**src/rtl/uart_tx_param.sv**
```systemverilog
// uart_tx_param: UART transmitter with an input FIFO and valid/ready handshake.
// Serialises DATA_W-bit words into start/data/[parity]/stop frames, back to back
// when words are queued. Optional parity bit is enabled by defining
// UART_TX_PARITY_EN (adds the parity_odd port and a parity bit after the data).
module uart_tx_param #(
  parameter int unsigned DATA_W       = 8,
  parameter int unsigned CLKS_PER_BIT = 435,
  parameter int unsigned STOP_BITS    = 1,
  parameter int unsigned FIFO_DEPTH   = 4,
  parameter int unsigned MSB_FIRST    = 1
) (
  input  logic                            clk,
  input  logic                            reset,
  input  logic                            s_valid,
  input  logic [DATA_W-1:0]               s_data,
  output logic                            s_ready,
`ifdef UART_TX_PARITY_EN
  input  logic                            parity_odd,
`endif
  output logic                            tx,
  output logic                            busy,
  output logic                            done,
  output logic [$clog2(FIFO_DEPTH+1)-1:0] fifo_count
);

  localparam int unsigned BaudW = $clog2(CLKS_PER_BIT);
  localparam int unsigned IdxW  = $clog2(DATA_W);
  localparam int unsigned PtrW  = $clog2(FIFO_DEPTH);
  localparam int unsigned CntW  = $clog2(FIFO_DEPTH + 1);

  localparam logic [BaudW-1:0] BaudLast = BaudW'(CLKS_PER_BIT - 1);
  localparam logic [IdxW-1:0]  DataLast = IdxW'(DATA_W - 1);
  localparam logic [IdxW-1:0]  StopLast = IdxW'(STOP_BITS - 1);
  localparam logic [CntW-1:0]  CntFull  = CntW'(FIFO_DEPTH);

`ifdef UART_TX_PARITY_EN
  typedef enum logic [2:0] {StIdle, StStart, StData, StParity, StStop} state_e;
`else
  typedef enum logic [1:0] {StIdle, StStart, StData, StStop} state_e;
`endif

  // ---------------------------------------------------------------------------
  // Input FIFO
  // ---------------------------------------------------------------------------
  logic [DATA_W-1:0] mem_q [FIFO_DEPTH];
  logic [PtrW-1:0]   wr_ptr_q, rd_ptr_q;
  logic [CntW-1:0]   count_q;
  logic              push, pop, empty;
  logic [DATA_W-1:0] head;

  assign s_ready    = (count_q != CntFull);
  assign push       = s_valid && s_ready;
  assign empty      = (count_q == '0);
  assign head       = mem_q[rd_ptr_q];
  assign fifo_count = count_q;

  // FIFO storage; contents need no reset since count_q gates every read
  always_ff @(posedge clk) begin
    if (push) begin
      mem_q[wr_ptr_q] <= s_data;
    end
  end

  // FIFO pointers and occupancy; pointers wrap naturally at the power-of-2 depth
  always_ff @(posedge clk or posedge reset) begin
    if (reset) begin
      wr_ptr_q <= '0;
      rd_ptr_q <= '0;
      count_q  <= '0;
    end else begin
      if (push) wr_ptr_q <= wr_ptr_q + 1'b1;
      if (pop)  rd_ptr_q <= rd_ptr_q + 1'b1;
      if (push && !pop) begin
        count_q <= count_q + 1'b1;
      end else if (pop && !push) begin
        count_q <= count_q - 1'b1;
      end
    end
  end

  // ---------------------------------------------------------------------------
  // Frame serialiser
  // ---------------------------------------------------------------------------
  state_e            state_q, state_d;
  logic [BaudW-1:0]  baud_q, baud_d;
  logic [IdxW-1:0]   idx_q, idx_d;
  logic [DATA_W-1:0] sh_q, sh_d;
  logic              tx_q, tx_d;
  logic              done_q, done_d;
  logic              bit_end, load, out_bit;
  logic [DATA_W-1:0] sh_next;
`ifdef UART_TX_PARITY_EN
  logic              par_q, par_d;
`endif

  assign bit_end = (baud_q == BaudLast);
  // The shift register always presents the next data bit at one fixed end
  assign out_bit = (MSB_FIRST != 0) ? sh_q[DATA_W-1] : sh_q[0];
  assign sh_next = (MSB_FIRST != 0) ? {sh_q[DATA_W-2:0], 1'b0} : {1'b0, sh_q[DATA_W-1:1]};

  // Serialiser state, baud/bit counters and registered line outputs
  always_ff @(posedge clk or posedge reset) begin
    if (reset) begin
      state_q <= StIdle;
      baud_q  <= '0;
      idx_q   <= '0;
      sh_q    <= '0;
      tx_q    <= 1'b1;
      done_q  <= 1'b0;
`ifdef UART_TX_PARITY_EN
      par_q   <= 1'b0;
`endif
    end else begin
      state_q <= state_d;
      baud_q  <= baud_d;
      idx_q   <= idx_d;
      sh_q    <= sh_d;
      tx_q    <= tx_d;
      done_q  <= done_d;
`ifdef UART_TX_PARITY_EN
      par_q   <= par_d;
`endif
    end
  end

  // Next-state: tx_d is the value the line holds for the whole upcoming bit
  always_comb begin
    state_d = state_q;
    baud_d  = baud_q;
    idx_d   = idx_q;
    sh_d    = sh_q;
    tx_d    = tx_q;
    done_d  = 1'b0;
    load    = 1'b0;
    pop     = 1'b0;
`ifdef UART_TX_PARITY_EN
    par_d   = par_q;
`endif

    if (state_q != StIdle) begin
      baud_d = bit_end ? '0 : baud_q + 1'b1;
    end

    unique case (state_q)
      StIdle: begin
        tx_d = 1'b1;
        if (!empty) load = 1'b1;
      end
      StStart: begin
        if (bit_end) begin
          state_d = StData;
          idx_d   = '0;
          tx_d    = out_bit;
          sh_d    = sh_next;
        end
      end
      StData: begin
        if (bit_end) begin
          if (idx_q == DataLast) begin
            idx_d = '0;
`ifdef UART_TX_PARITY_EN
            state_d = StParity;
            tx_d    = par_q;
`else
            state_d = StStop;
            tx_d    = 1'b1;
`endif
          end else begin
            idx_d = idx_q + 1'b1;
            tx_d  = out_bit;
            sh_d  = sh_next;
          end
        end
      end
`ifdef UART_TX_PARITY_EN
      StParity: begin
        if (bit_end) begin
          state_d = StStop;
          idx_d   = '0;
          tx_d    = 1'b1;
        end
      end
`endif
      StStop: begin
        if (bit_end) begin
          if (idx_q == StopLast) begin
            done_d = 1'b1;
            // Chain straight into the next frame when a word is waiting
            if (!empty) begin
              load = 1'b1;
            end else begin
              state_d = StIdle;
              tx_d    = 1'b1;
            end
          end else begin
            idx_d = idx_q + 1'b1;
          end
        end
      end
      default: begin
        state_d = StIdle;
        tx_d    = 1'b1;
      end
    endcase

    // Pop the head word and drive the start bit on the same edge
    if (load) begin
      pop     = 1'b1;
      sh_d    = head;
      state_d = StStart;
      tx_d    = 1'b0;
      baud_d  = '0;
      idx_d   = '0;
`ifdef UART_TX_PARITY_EN
      par_d   = (^head) ^ parity_odd;
`endif
    end
  end

  assign tx   = tx_q;
  assign done = done_q;
  assign busy = (state_q != StIdle);

endmodule

```
**config.mk**
```make
export PLATFORM = asap7
export DESIGN_NAME = uart_tx_param
export DESIGN_NICKNAME = d
export VERILOG_FILES = /design/src/rtl/uart_tx_param.sv
export SDC_FILE = /design/constraint.sdc
export NUM_CORES = 1
export LEC_CHECK = 0
export BUFFER_PORTS_ARGS = -buffer_cell BUFx4_ASAP7_75t_R
export CAP_MARGIN = 10
export CORE_UTILIZATION = 55
export CORNER = BC
export DETAILED_ROUTE_END_ITERATION = 16
export GPL_ROUTABILITY_DRIVEN = 0
export PLACE_DENSITY = 0.76
export SYNTH_ARGS = -nofsm -noshare
export SYNTH_HDL_FRONTEND = slang
export SYNTH_SLANG_ARGS = --single-unit
```
**constraint.sdc**
```tcl
# times in ps, capacitances in fF
create_clock -name clk -period 280 [get_ports clk]
set_clock_uncertainty 20 [all_clocks]
set_input_delay 28 -clock clk [delete_from_list [all_inputs] [get_ports clk]]
set_output_delay 28 -clock clk [all_outputs]
set_load 0.5 [all_outputs]
```
**asap7_excerpts/config.mk**
```make
# Some lines of asap7/config.mk
# The design's config.mk overrides what is set with ?=.
export DONT_USE_CELLS          = *x1p*_ASAP7* *xp*_ASAP7*
export DONT_USE_CELLS          += SDF* ICG*
export IO_PLACER_H             ?= M4
export IO_PLACER_V             ?= M5
export PLACE_DENSITY ?= 0.60
export MIN_ROUTING_LAYER       ?= M2
export MIN_CLK_ROUTING_LAYER   ?= M4
export MAX_ROUTING_LAYER       ?= M7
```
**asap7_excerpts/tech.lef**
```lef
# Some lines of asap7/lef/asap7_tech_1x_201209.lef
LAYER M2
  TYPE ROUTING ;
  DIRECTION HORIZONTAL ;
  WIDTH 0.018 ;
  PITCH 0.045 0.036 ;
END M2
LAYER M3
  TYPE ROUTING ;
  DIRECTION VERTICAL ;
  PITCH 0.036 ;
  WIDTH 0.018 ;
END M3
LAYER M4
  TYPE ROUTING ;
  DIRECTION HORIZONTAL ;
  PITCH 0.048 ;
  WIDTH 0.024 ;
END M4
LAYER M5
  TYPE ROUTING ;
  DIRECTION VERTICAL ;
  PITCH 0.048 ;
  WIDTH 0.024 ;
END M5
LAYER M6
  TYPE ROUTING ;
  DIRECTION HORIZONTAL ;
  PITCH 0.064 ;
  WIDTH 0.032 ;
END M6
LAYER M7
  TYPE ROUTING ;
  DIRECTION VERTICAL ;
  PITCH 0.064 ;
  WIDTH 0.032 ;
  TYPE ROUTING ;
  DIRECTION VERTICAL ;
END M7
# Some lines of asap7/lef/asap7sc7p5t_28_R_1x_220121a.lef
SITE asap7sc7p5t
  CLASS CORE ;
  SIZE 0.054 BY 0.270 ;
END asap7sc7p5t
```
**asap7_excerpts/setRC.tcl**
```tcl
# Some lines of asap7/setRC.tcl
# kohm/um and fF/um, for estimates until the routed wires are extracted.
set_layer_rc -layer M2 -resistance 4.62311E-02 -capacitance 1.84542E-01
set_layer_rc -layer M3 -resistance 3.63251E-02 -capacitance 1.53955E-01
set_layer_rc -layer M4 -resistance 2.03083E-02 -capacitance 1.89434E-01
set_layer_rc -layer M5 -resistance 1.93005E-02 -capacitance 1.71593E-01
set_layer_rc -layer M6 -resistance 1.18619E-02 -capacitance 1.76146E-01
set_layer_rc -layer M7 -resistance 1.25311E-02 -capacitance 1.47030E-01
set_wire_rc -signal -resistance 3.23151E-02 -capacitance 1.73323E-01
set_wire_rc -clock -resistance 5.13971E-02 -capacitance 1.44549E-01
```
**asap7_excerpts/cells.lib**
```liberty
/* Parts of the Liberty data used for synthesis and timing (excerpt, values as in the source). It
   holds, for a selection of cell families, the type with the most instances after synthesis (run
   1). It also covers part of the worst setup path after synthesis (run 1). Some of that path's arcs
   have their delay table, in full. Of an arc's conditions, only those that set its delay on the
   path are kept. The other tables are samples, cut to their first index points. Units and nominal
   conditions, the same in each file, are given once. Everything else is left out. */
/* asap7/lib/NLDM/asap7sc7p5t_AO_RVT_FF_nldm_211120.lib.gz */
library (asap7sc7p5t_AO_RVT_FF_nldm_211120) {
  delay_model : table_lookup;
  capacitive_load_unit (1,ff);
  leakage_power_unit : "1pW";
  time_unit : "1ps";
  voltage_unit : "1V";
  nom_temperature : 0;
  nom_voltage : 0.77;
  operating_conditions (PVT_0P77V_0C) {
    process : 1;
    temperature : 0;
    voltage : 0.77;
  }
  cell (AO21x1_ASAP7_75t_R) {
    area : 0.08748;
    leakage_power () {
      value : 82.0151;
    }
    pin (Y) {
      direction : output;
      function : "(A1 * A2) + (B)";
    }
    pin (A1) {
      direction : input;
      capacitance : 0.620008;
    }
    pin (A2) {
      direction : input;
      capacitance : 0.634173;
    }
    pin (B) {
      direction : input;
      capacitance : 0.634463;
    }
  }
}
/* asap7/lib/NLDM/asap7sc7p5t_SIMPLE_RVT_FF_nldm_211120.lib.gz */
library (asap7sc7p5t_SIMPLE_RVT_FF_nldm_250407) {
  lu_table_template (delay_template_7x7) {
    variable_1 : input_net_transition;
    variable_2 : total_output_net_capacitance;
  }
  cell (AND2x2_ASAP7_75t_R) {
    area : 0.08748;
    pin (Y) {
      direction : output;
      function : "(A * B)";
      timing () {
        related_pin : "A";
        timing_sense : positive_unate;
        timing_type : combinational;
        cell_rise (delay_template_7x7) {
          index_1 ("5, 10, 20, 40, 80, 160, 320");
          index_2 ("1.44, 2.88, 5.76, 11.52, 23.04, 46.08, 92.16");
          values ( \
            "14.6598, 17.17, 21.5001, 29.4075, 44.7369, 75.1888, 135.979", \
            "15.6383, 18.1461, 22.4705, 30.3905, 45.7243, 76.1816, 136.974", \
            "17.3846, 19.9057, 24.2429, 32.1739, 47.51, 77.9639, 138.773", \
            "19.8962, 22.4671, 26.8813, 34.9042, 50.2666, 80.7151, 141.524", \
            "23.2849, 25.939, 30.4172, 38.4643, 53.8928, 84.4278, 145.21", \
            "27.1954, 30.0272, 34.6335, 42.7842, 58.2199, 88.7112, 149.591", \
            "30.6448, 33.8535, 38.8418, 47.1981, 62.8445, 93.355, 154.276" \
          );
        }
      }
    }
    pin (A) {
      direction : input;
      capacitance : 0.565527;
    }
    pin (B) {
      direction : input;
      capacitance : 0.577011;
    }
  }
  cell (FAx1_ASAP7_75t_R) {
    area : 0.20412;
    pin (CON) {
      direction : output;
      function : "(!A * !B) + (!A * !CI) + (!B * !CI)";
    }
    pin (SN) {
      direction : output;
      function : "(A * B * !CI) + (A * !B * CI) + (!A * B * CI) + (!A * !B * !CI)";
      timing () {
        related_pin : "CON";
        timing_sense : negative_unate;
        timing_type : combinational_rise;
        when : "(!A * !B * CI)";
        cell_rise (delay_template_7x7) {
          index_1 ("5, 10, 20, 40, 80, 160, 320");
          index_2 ("0.72, 1.44, 2.88, 5.76, 11.52, 23.04, 46.08");
          values ( \
            "8.37064, 11.2409, 16.8314, 27.8786, 49.8797, 93.8211, 181.665", \
            "9.98035, 12.8611, 18.4918, 29.5638, 51.5913, 95.5521, 183.401", \
            "12.8218, 16.15, 21.8342, 32.9483, 55.0037, 98.9777, 186.85", \
            "16.6515, 21.0538, 28.2091, 39.7575, 61.8768, 105.893, 193.825", \
            "21.8325, 27.6352, 37.2531, 52.181, 75.6198, 119.698, 207.678", \
            "29.0808, 36.6809, 49.4258, 69.3199, 100.054, 147.357, 235.385", \
            "39.6029, 49.5919, 66.1028, 92.4013, 133.344, 195.7, 290.761" \
          );
        }
      }
    }
    pin (A) {
      direction : input;
      capacitance : 2.04328;
    }
    pin (B) {
      direction : input;
      capacitance : 2.24198;
    }
    pin (CI) {
      direction : input;
      capacitance : 1.65129;
    }
  }
  cell (NOR2x1_ASAP7_75t_R) {
    area : 0.08748;
    cell_leakage_power : 45.8729;
    leakage_power () {
      value : 45.8729;
    }
    pin (Y) {
      direction : output;
      function : "(!A * !B)";
    }
    pin (A) {
      direction : input;
      capacitance : 1.08944;
    }
    pin (B) {
      direction : input;
      capacitance : 1.10419;
    }
  }
}
/* asap7/lib/NLDM/asap7sc7p5t_SEQ_RVT_FF_nldm_220123.lib */
library (asap7sc7p5t_SEQ_RVT_FF_nldm_220123) {
  power_lut_template (passive_power_template_7x1) {
    variable_1 : input_transition_time;
  }
  cell (DFFHQNx1_ASAP7_75t_R) {
    area : 0.2916;
    leakage_power () {
      value : 150.698;
    }
    pin (QN) {
      direction : output;
      function : "IQN";
    }
    pin (CLK) {
      direction : input;
      capacitance : 0.52201;
      internal_power () {
        when : "(!D * !QN)";
        fall_power (passive_power_template_7x1) {
          index_1 ("5, 10, 20");
          values ( \
            "0.729938, 0.724046, 0.718802" \
          );
        }
      }
    }
    pin (D) {
      direction : input;
      capacitance : 0.62135;
    }
    ff (IQN,IQNN) {
      clocked_on : "CLK";
      next_state : "!D";
    }
  }
}
```
# == Use of the excerpt's cells after synthesis (run 1) ==
# synth_cell_usage
cell,count,total_area_um2
AO21x1,55,4.811
NOR2x1,40,3.499
DFFHQNx1,32,9.331
AND2x2,20,1.750
FAx1,1,0.204
other types (28),186,26.492
total,334,46.087

# == Worst setup path after synthesis (run 1), arc by arc ==
# No wires, ideal clock.
# synth_path_start
kind,register to register
launch_clk_at_ps,0.0
# synth_path_arcs
cell,arc,edge_in_out,input_slew_ps,fanout,output_load_fF,cell_delay_ps,out_arrival_ps
DFFASRHQNx1,CLK->QN,rise->fall,0.0,6,4.94,52.1,52.1
NAND3x1,C->Y,fall->rise,36.6,3,2.23,25.5,77.6
OR5x1,E->Y,rise->rise,28.7,2,2.46,26.6,104.1
OA31x2,A3->Y,rise->rise,18.2,8,7.14,31.1,135.2
OR2x2,B->Y,rise->rise,26.2,7,4.83,24.2,159.5
AND2x2,A->Y,rise->rise,18.3,1,1.65,17.4,176.9
FAx1,CI->CON,rise->fall,9.2,4,3.09,22.1,199.0
FAx1,CON->SN,fall->rise,44.1,2,1.34,21.1,220.1
INVx1,A->Y,rise->fall,39.6,1,0.44,7.9,228.0
OA211x2,C->Y,fall->fall,10.2,1,1.24,28.3,256.3
AOI21x1,B->Y,fall->rise,10.8,1,0.65,9.0,265.3
AND3x1,C->Y,rise->rise,10.5,1,0.62,17.5,282.9
# synth_capture
t_arrival_ps,282.9
t_required_ps,245.2
path_slack_ps,-37.7

==> summary.md, run 1 <==
| Metric | Value |
|---|---|
| Outcome | `finished with violations` |
| Violations in the final reports | `setup timing` |
| Worst R2R Path Depth | `10` |
| Largest net degree at the start of global routing | `20` |
| Number of library cell types mapped by synthesis | `33` |
| Global-route usage over all layers | `0.0772` |
| Min-delay worst type | `in2reg` |
| Max-cap violations | `0` |
| Final Core Density | `0.680` |
| Height of the die | `11.2 um` |
| Final Hold Slack | `6.20 ps` |
| Cells after synthesis | `between 300 and 400` |
| Net switching power | `0.682 mW` |
| Cell class contributing the biggest share of worst-path delay | `simple AND/OR/NAND/NOR gates` |
| Total Neg Setup Slack | `-9.58 ps` |
| Summed instance area of the synthesized netlist | `roughly 46 sq um` |
| Final ANT Viol Nets | `0` |
| Leakage power total | `approximately 31 nW` |
| Share of total power in combinational logic | `0.508` |
| Total number of clock tree sinks | `63` |
| Area post-placement | `approximately 52 sq um` |
| Number of buffers and inverters on the critical path | `1` |
| Slew HR | `0.690` |
| Count of final setup violators | `1` |
| Final global-route overflow total | `0` |
| Net Sw Frac | `0.356` |
| Vias in the first global route | `about 2900` |
| Transition at the pin with the smallest max-transition slack | `roughly 99 ps` |
| Wire length of the first global-routing pass | `1270 um` |
| Worst EP required | `between 200 and 300 ps` |
| Clock Power Share | `0.140` |
| Final-stage net count | `around 430` |
| Buffers from clock root to sink, at most | `2` |
| Area of the die | `124 sq um` |
| Fraction of post-synthesis cell area in the top cell type by area | `0.255` |
| Critical path, cell by cell | `NAND3x1, OR5x1, OA31x2, OR2x6, AND2x4, FAx1, INVx1, OA211x2, AOI21x1, AND3x1` |
| CTS H-tree depth | `3` |
| Slowest stage delay, CP | `49 ps` |
| RSZ-0062 raised after global routing | `yes` |
| Placeable core region | `81.3 sq um` |
| Sequential power share | `0.352` |
| Pre-CTS WS | `-1.72 ps` |
| Startpoint type of the worst setup path | `flip-flop` |
| Number of placed instances with taps included | `between 400 and 500` |
| Signed area change from the synthesized netlist to the final layout | `20.0%` |
| CP Max Fanout | `4` |
| Final hold vios | `0` |
| Cell type of the slowest stage on the worst timing path | `DFFASRHQNx1` |
| Count of standard-cell rows | `33` |
| Clock latency on the worst-skew pair | `46 ps` |
| Area taken by multi-input logic gates | `between 20 and 25 sq um` |
| Wire length after detailed routing | `730 um` |
| Maximum operating frequency | `3450 MHz` |
| Sequential-to-total area share from yosys stat | `0.457` |
| Die span in x | `11.2 um` |
| First drt pass iteration count | `3` |
| Total design power | `1.91 mW` |
| Total inserted antenna cells | `0` |
| Via-to-Cell Ratio | `6.31` |
| Peak VDD IR | `between 0.008 and 0.009 V` |
| Placed wire-length estimate | `521 um` |
| IO buf count | `17` |
| Post-layout min period | `290 ps` |
| Worst Hold Path Cells | `4` |
| Fill cell total of the finished layout | `449` |
| Stages on the worst setup path | `10` |
| Arrival time of the worst setup path | `302 ps` |
| Worst path setup slack after routing | `-9.58 ps` |
| Routed wire length per instance | `1.48 um` |
| Starting utilization of the core area | `0.567` |
| Number of design-rule violations left by the first detailed-router iteration | `between 80 and 90` |
| Top-Level Pins | `18` |
| CP endpoint kind | `flip-flop` |
| Number of post-CTS setup repair buffers | `0` |
| Final Slew Violations | `0` |
| Yosys synthesis warning count | `1` |
| Clock tree from TritonCTS | `done` |
| Final cell area excluding filler cells | `approximately 55 sq um` |
| Total power divided by cell area | `~35000 nW/um^2` |
| Resized Gates After CTS | `0` |
| Total via count after detailed routing | `3113` |
| Number of buffers added by the clock tree synthesis step | `9` |
| Root buffer cell | `BUFx2` |
| FF/Latch Area | `21.1 sq um` |
| Cell internal pwr | `1.23 mW` |
| Worst Setup Path Type | `reg2reg` |
| Synthesized flop and latch total | `63` |
| CTS clock-pin slew for the worst setup and hold paths | `between 20 and 30 ps` |
| Non-filler cells in the finished layout | `493` |
| Most area-consuming cells after synthesis | `DFFASRHQNx1 (25%), DFFHQNx1 (20%), AO21x1 (10%)` |
| Share of layout cells above drive strength 1 | `0.319` |
| Cell taking the most area after synthesis | `DFFASRHQNx1` |
| Avg Inst Size Synth | `0.138 sq um` |
| Period Utilization, post-route | `1.03` |
| Count of unresolved DRC violations after routing | `0` |
path summary, 6_finish.rpt:
path,start,to,slack [ps]
setup / recovery,idx_q[0],fifo_count[1],-10
setup reg to reg,idx_q[0],fifo_count[1],-10
max in group asynchronous,reset,baud_q[5],164
hold reg to reg,sh_q[4],sh_q[4],19
hold / removal,s_data[7],mem_q[0][7],6
min in group asynchronous,reset,sh_q[0],9
power groups by stage:
stage | sequential (mW) | clock [mW] | combinational, mW
6_report | 0.675 | 0.268 | 0.973
5_1_grt | 0.685 | 0.281 | 1.02
4_1_cts | 0.675 | 0.269 | 0.976
3_5_place_dp | 0.688 | 0 | 0.966
3_3_place_gp | 0.686 | 0 | 0.961
2_1_floorplan | 0.679 | 0 | 0.844
sequential cells by signal (all words and copies together) (netlist names):
name,flops
tx,1
state_q,2
sh_q,8
idx_q,3
done,1
baud_q,9
wr_ptr_q,2
mem_q,32
fifo_count,3
rd_ptr_q,2
cell usage after synthesis (all sizes together):
master	n
AND2	20
AND3	19
AND4	2
AND5	1
AO21	55
AO32	8
AOI21	13
AOI22	1
BUF	18
DFFASRHQN	31
DFFHQN	32
FA	1
INV	25
NAND2	7
NAND3	1
NOR2	41
NOR3	2
OA21	9
OA211	3
OA31	1
OAI21	10
OR2	11
OR3	10
OR4	5
OR5	1
TIEHI	1
XNOR2	6
metal layers:
layer / global-route usage / vias up / routed length, um
M7: 0 / - / 0
M6: 0 / 0 / 0
M5: 0.0251 / 0 / 19
M4: 0.0180 / 22 / 50
M3: 0.156 / 136 / 372
M2: 0.177 / 1678 / 288
M1: - / 1277 / -
worst register-to-register path: stages, from the launching register on:
cell,delay [ps]
DFFASRHQNx1,49
NAND3x1,23
OR5x1,22
OA31x2,23
OR2x6,18
AND2x4,14
FAx1,45
INVx1,9
OA211x2,27
AOI21x1,9
AND3x1,18
repair_timing:
item | CTS | global route
setup endpoints to repair | 1 | 1
hold endpoints to repair | 48 | 0
hold buffers | 19 | 0
cell families (layout without fill, tap and decap cells):
family	after synthesis	count (layout)	share of synthesized area
adders and majority gates	1	1	0.00443
DFF	63	63	0.457
and+or+nand+nor	120	120	0.238
xor gates and xnor gates	6	6	0.0209
buffers and inverters	43	106	0.0604
AOI/OAI and AO/OA	100	100	0.218
other	1	31	0.000949
layout make-up:
type	count	area share
Tap cell	66	0.0348
Clock inverter	3	0.00448
Multi-Input combinational cell	227	0.404
Tie cell	31	0.0245
Timing Repair Buffer	65	0.102
Sequential cell	63	0.381
Inverter	25	0.0206
Clock buffer	13	0.0282
placed cells by master, fill, tap and decap left out, types with 2 or more instances in the layout:
cell and instances:
BUFx3 29, OR3x1 9, AND4x1 2, AND2x2 19
BUFx2 28, BUFx4f 2, INVx3 2, OR4x1 5
INVx2 3, DFFASRHQNx1 31, DFFHQNx1 32, NAND2x1 7
OR2x2 10, AO32x1 8, OA21x2 9, AND3x1 19
AOI21x1 13, NOR3x1 2, AO21x1 55, INVx1 22
XNOR2x2 6, OA211x2 3, OAI21x1 10, TIEHIx1 31
NOR2x1 40, BUFx4 17
No activity file was read; power rests on OpenSTA's default activity.
==> run 2, diff against run 1 <==
--- a/config.mk
+++ b/config.mk
@@ -11,7 +11,8 @@
 export CORNER = BC
 export DETAILED_ROUTE_END_ITERATION = 16
 export GPL_ROUTABILITY_DRIVEN = 0
-export PLACE_DENSITY = 0.76
+export PLACE_DENSITY = 0.73
+export SKIP_LAST_GASP = 1
 export SYNTH_ARGS = -nofsm -noshare
 export SYNTH_HDL_FRONTEND = slang
 export SYNTH_SLANG_ARGS = --single-unit
==> constraint.sdc (replaced) <==
# times in ps, capacitances in fF
create_clock -name clk -period 360 [get_ports clk]
set_clock_uncertainty 20 [all_clocks]
set_input_delay 36 -clock clk [delete_from_list [all_inputs] [get_ports clk]]
set_output_delay 36 -clock clk [all_outputs]
set_load 0.5 [all_outputs]
==> summary.md, run 2 (synthesized netlist as in run 1, its figures left out) <==
| Metric | Value |
|---|---|
| Leakage power total | `27.8 nW` |
| Fill cell total of the finished layout | `432` |
| Count of standard-cell rows | `33` |
| Leading cell type in the layout, fill and taps excluded | `AO21x1` |
| Slew HR | `0.626` |
| Number of buffers and inverters on the critical path | `1` |
| Top-Level Pins | `18` |
| Post-layout min period | `340 ps` |
| Peak VDD IR | `between 0.005 and 0.006 V` |
| Min-delay worst type | `in2reg` |
| Clock tree from TritonCTS | `done` |
| Buffers from clock root to sink, at most | `2` |
| Top flop regs | `mem_q x32, baud_q x9, sh_q x8` |
| Routed M2 length | `about 290 um` |
| Routed wire length per instance | `around 1.6 um` |
| Period Utilization, post-route | `0.943` |
| Worst R2R Path Depth | `10` |
| Hold EP | `fifo_count[2]` |
| Final Slew Violations | `0` |
| Count of final setup violators | `0` |
| Outcome | `completed` |
| Number of post-CTS setup repair buffers | `0` |
| Critical path, cell by cell | `NAND3x1, OR5x1, OA31x2, OR2x2, AND2x2, FAx1, INVx1, OA211x2, AOI21x1, AND3x1` |
| CP endpoint kind | `flip-flop` |
| RSZ-0062 raised after global routing | `no` |
| Stages on the worst setup path | `10` |
| Final global-route overflow total | `0` |
| Largest net degree at the start of global routing | `21` |
| Global-route usage over all layers | `0.0775` |
| M4 WL post-DR | `48 um` |
| Flip-flop count of the largest register after layout | `32` |
| Startpoint type of the worst setup path | `flip-flop` |
| Placed wire-length estimate | `around 520 um` |
| Area taken by multi-input logic gates | `22.2 sq um` |
| FF/Latch Area | `approximately 21 sq um` |
| Final ANT Viol Nets | `0` |
| CTS H-tree depth | `3` |
| Worst Hold Path Cells | `4` |
| Most frequent cells in the layout | `AO21x1 (55), NOR2x1 (40), DFFHQNx1 (32), DFFASRHQNx1 (31), TIEHIx1 (31)` |
| Worst EP required | `372 ps` |
| Critical R2R Capture | `fifo_count[1]` |
| Placeable core region | `81.3 sq um` |
| Total power divided by cell area | `27500 nW/um^2` |
| Most flops, register | `mem_q` |
| Cell type of the slowest stage on the worst timing path | `DFFASRHQNx1` |
| Maximum operating frequency | `2940 MHz` |
| Final-stage net count | `between 400 and 500` |
| Transition at the pin with the smallest max-transition slack | `120 ps` |
| Height of the die | `11.2 um` |
| Total inserted antenna cells | `0` |
| IO buf count | `17` |
| Clock latency on the worst-skew pair | `between 40 and 50 ps` |
| Die span in x | `approximately 11 um` |
| Arrival time of the worst setup path | `352 ps` |
| Wire length of the first global-routing pass | `about 1300 um` |
| Hold path startpoint | `s_valid` |
| Total number of clock tree sinks | `between 60 and 70` |
| Number of buffers added by the clock tree synthesis step | `9` |
| Slowest stage delay, CP | `60 ps` |
| Root buffer cell | `BUFx2` |
| Number of design-rule violations left by the first detailed-router iteration | `37` |
| Reg2Reg Setup Slack | `slightly above 20 ps` |
| Total via count after detailed routing | `between 3000 and 4000` |
| Max-cap violations | `0` |
| Starting utilization of the core area | `0.567` |
| Area of the die | `124 sq um` |
| Worst Setup Path Type | `reg2reg` |
| Final Core Density | `0.651` |
| Total Neg Setup Slack | `0 ps` |
| Via-to-Cell Ratio | `6.47` |
| CTS clock-pin slew for the worst setup and hold paths | `roughly 25 ps` |
| Share of layout cells above drive strength 1 | `0.274` |
| CP Max Fanout | `8` |
| Worst flop-to-flop path startpoint | `idx_q[1]` |
| Count of unresolved DRC violations after routing | `0` |
| Vias in the first global route | `2904` |
| First drt pass iteration count | `2` |
| Routed length on M3 | `380 um` |
| Wire length after detailed routing | `around 740 um` |
| Cell class contributing the biggest share of worst-path delay | `simple AND/OR/NAND/NOR gates` |
| Final hold vios | `0` |
| Signed area change from the synthesized netlist to the final layout | `14.9%` |
[run 2: worst max-delay path by stage]
stage,to,start,slack [ps]
after floorplan,fifo_count[1],idx_q[1],42
after CTS,fifo_count[1],idx_q[1],22
after global placement,fifo_count[1],idx_q[1],32
after detailed placement,fifo_count[1],idx_q[1],28
final,fifo_count[1],idx_q[1],20
after global routing,fifo_count[1],idx_q[1],7
[run 2: power breakdown]
part | internal [mW] | leakage (nW) | switching, mW | total, mW
Clock | 0.110 | 1.54 | 0.107 | 0.217
Combinational | 0.379 | 17.8 | 0.327 | 0.706
Sequential | 0.438 | 8.39 | 0.0962 | 0.534
[run 2: layout make-up]
class                   instances  share of cell area
inverters                      25              0.0215
clock buffers                  12              0.0284
clock inverters                 4             0.00743
flip-flops and latches         63               0.398
multi-input cells             227               0.419
repair buffers                 39              0.0641
tie cells                      31              0.0256
well taps                      66              0.0363
[run 2: what timing repair did]
| item | CTS | global route |
|---|---|---|
| resized for setup | 0 | 0 |
| hold buffers | 17 | 1 |
| endpoints found under the hold margin | 47 | 4 |
[run 2: per-stage QoR]
stage | worst slack [ps] | total power, mW | instances | hold WS, ps | instance area (sq um)
floorplan | 42.3 | 1.18 | 364 | 17.3 | 47.4
global placement | 31.5 | 1.24 | 433 | 18.6 | 49.8
detailed placement | 27.5 | 1.24 | 433 | 18.9 | 49.8
CTS | 22.4 | 1.46 | 466 | 0.0309 | 52.9
global route | 7.41 | 1.51 | 467 | 2.32 | 53.0
finish | 20.4 | 1.46 | 467 | 3.48 | 53.0
[run 2: worst reg2reg max path: stages (launching register included)]
cell and delay, ps:
DFFASRHQNx1 60, NAND3x1 29, OR5x1 28, OA31x2 32
OR2x2 27, AND2x2 18, FAx1 47, INVx1 9
OA211x2 29, AOI21x1 9, AND3x1 18
[run 2: layer usage]
| layer | track usage | share of wire | vias up |
|---|---|---|---|
| M1 | - | - | 1225 |
| M7 | 0 | 0 | - |
| M5 | 0.0241 | 0.023 | 0 |
| M2 | 0.172 | 0.39 | 1651 |
| M3 | 0.162 | 0.51 | 124 |
| M4 | 0.0180 | 0.065 | 23 |
| M6 | 0 | 0 | 0 |
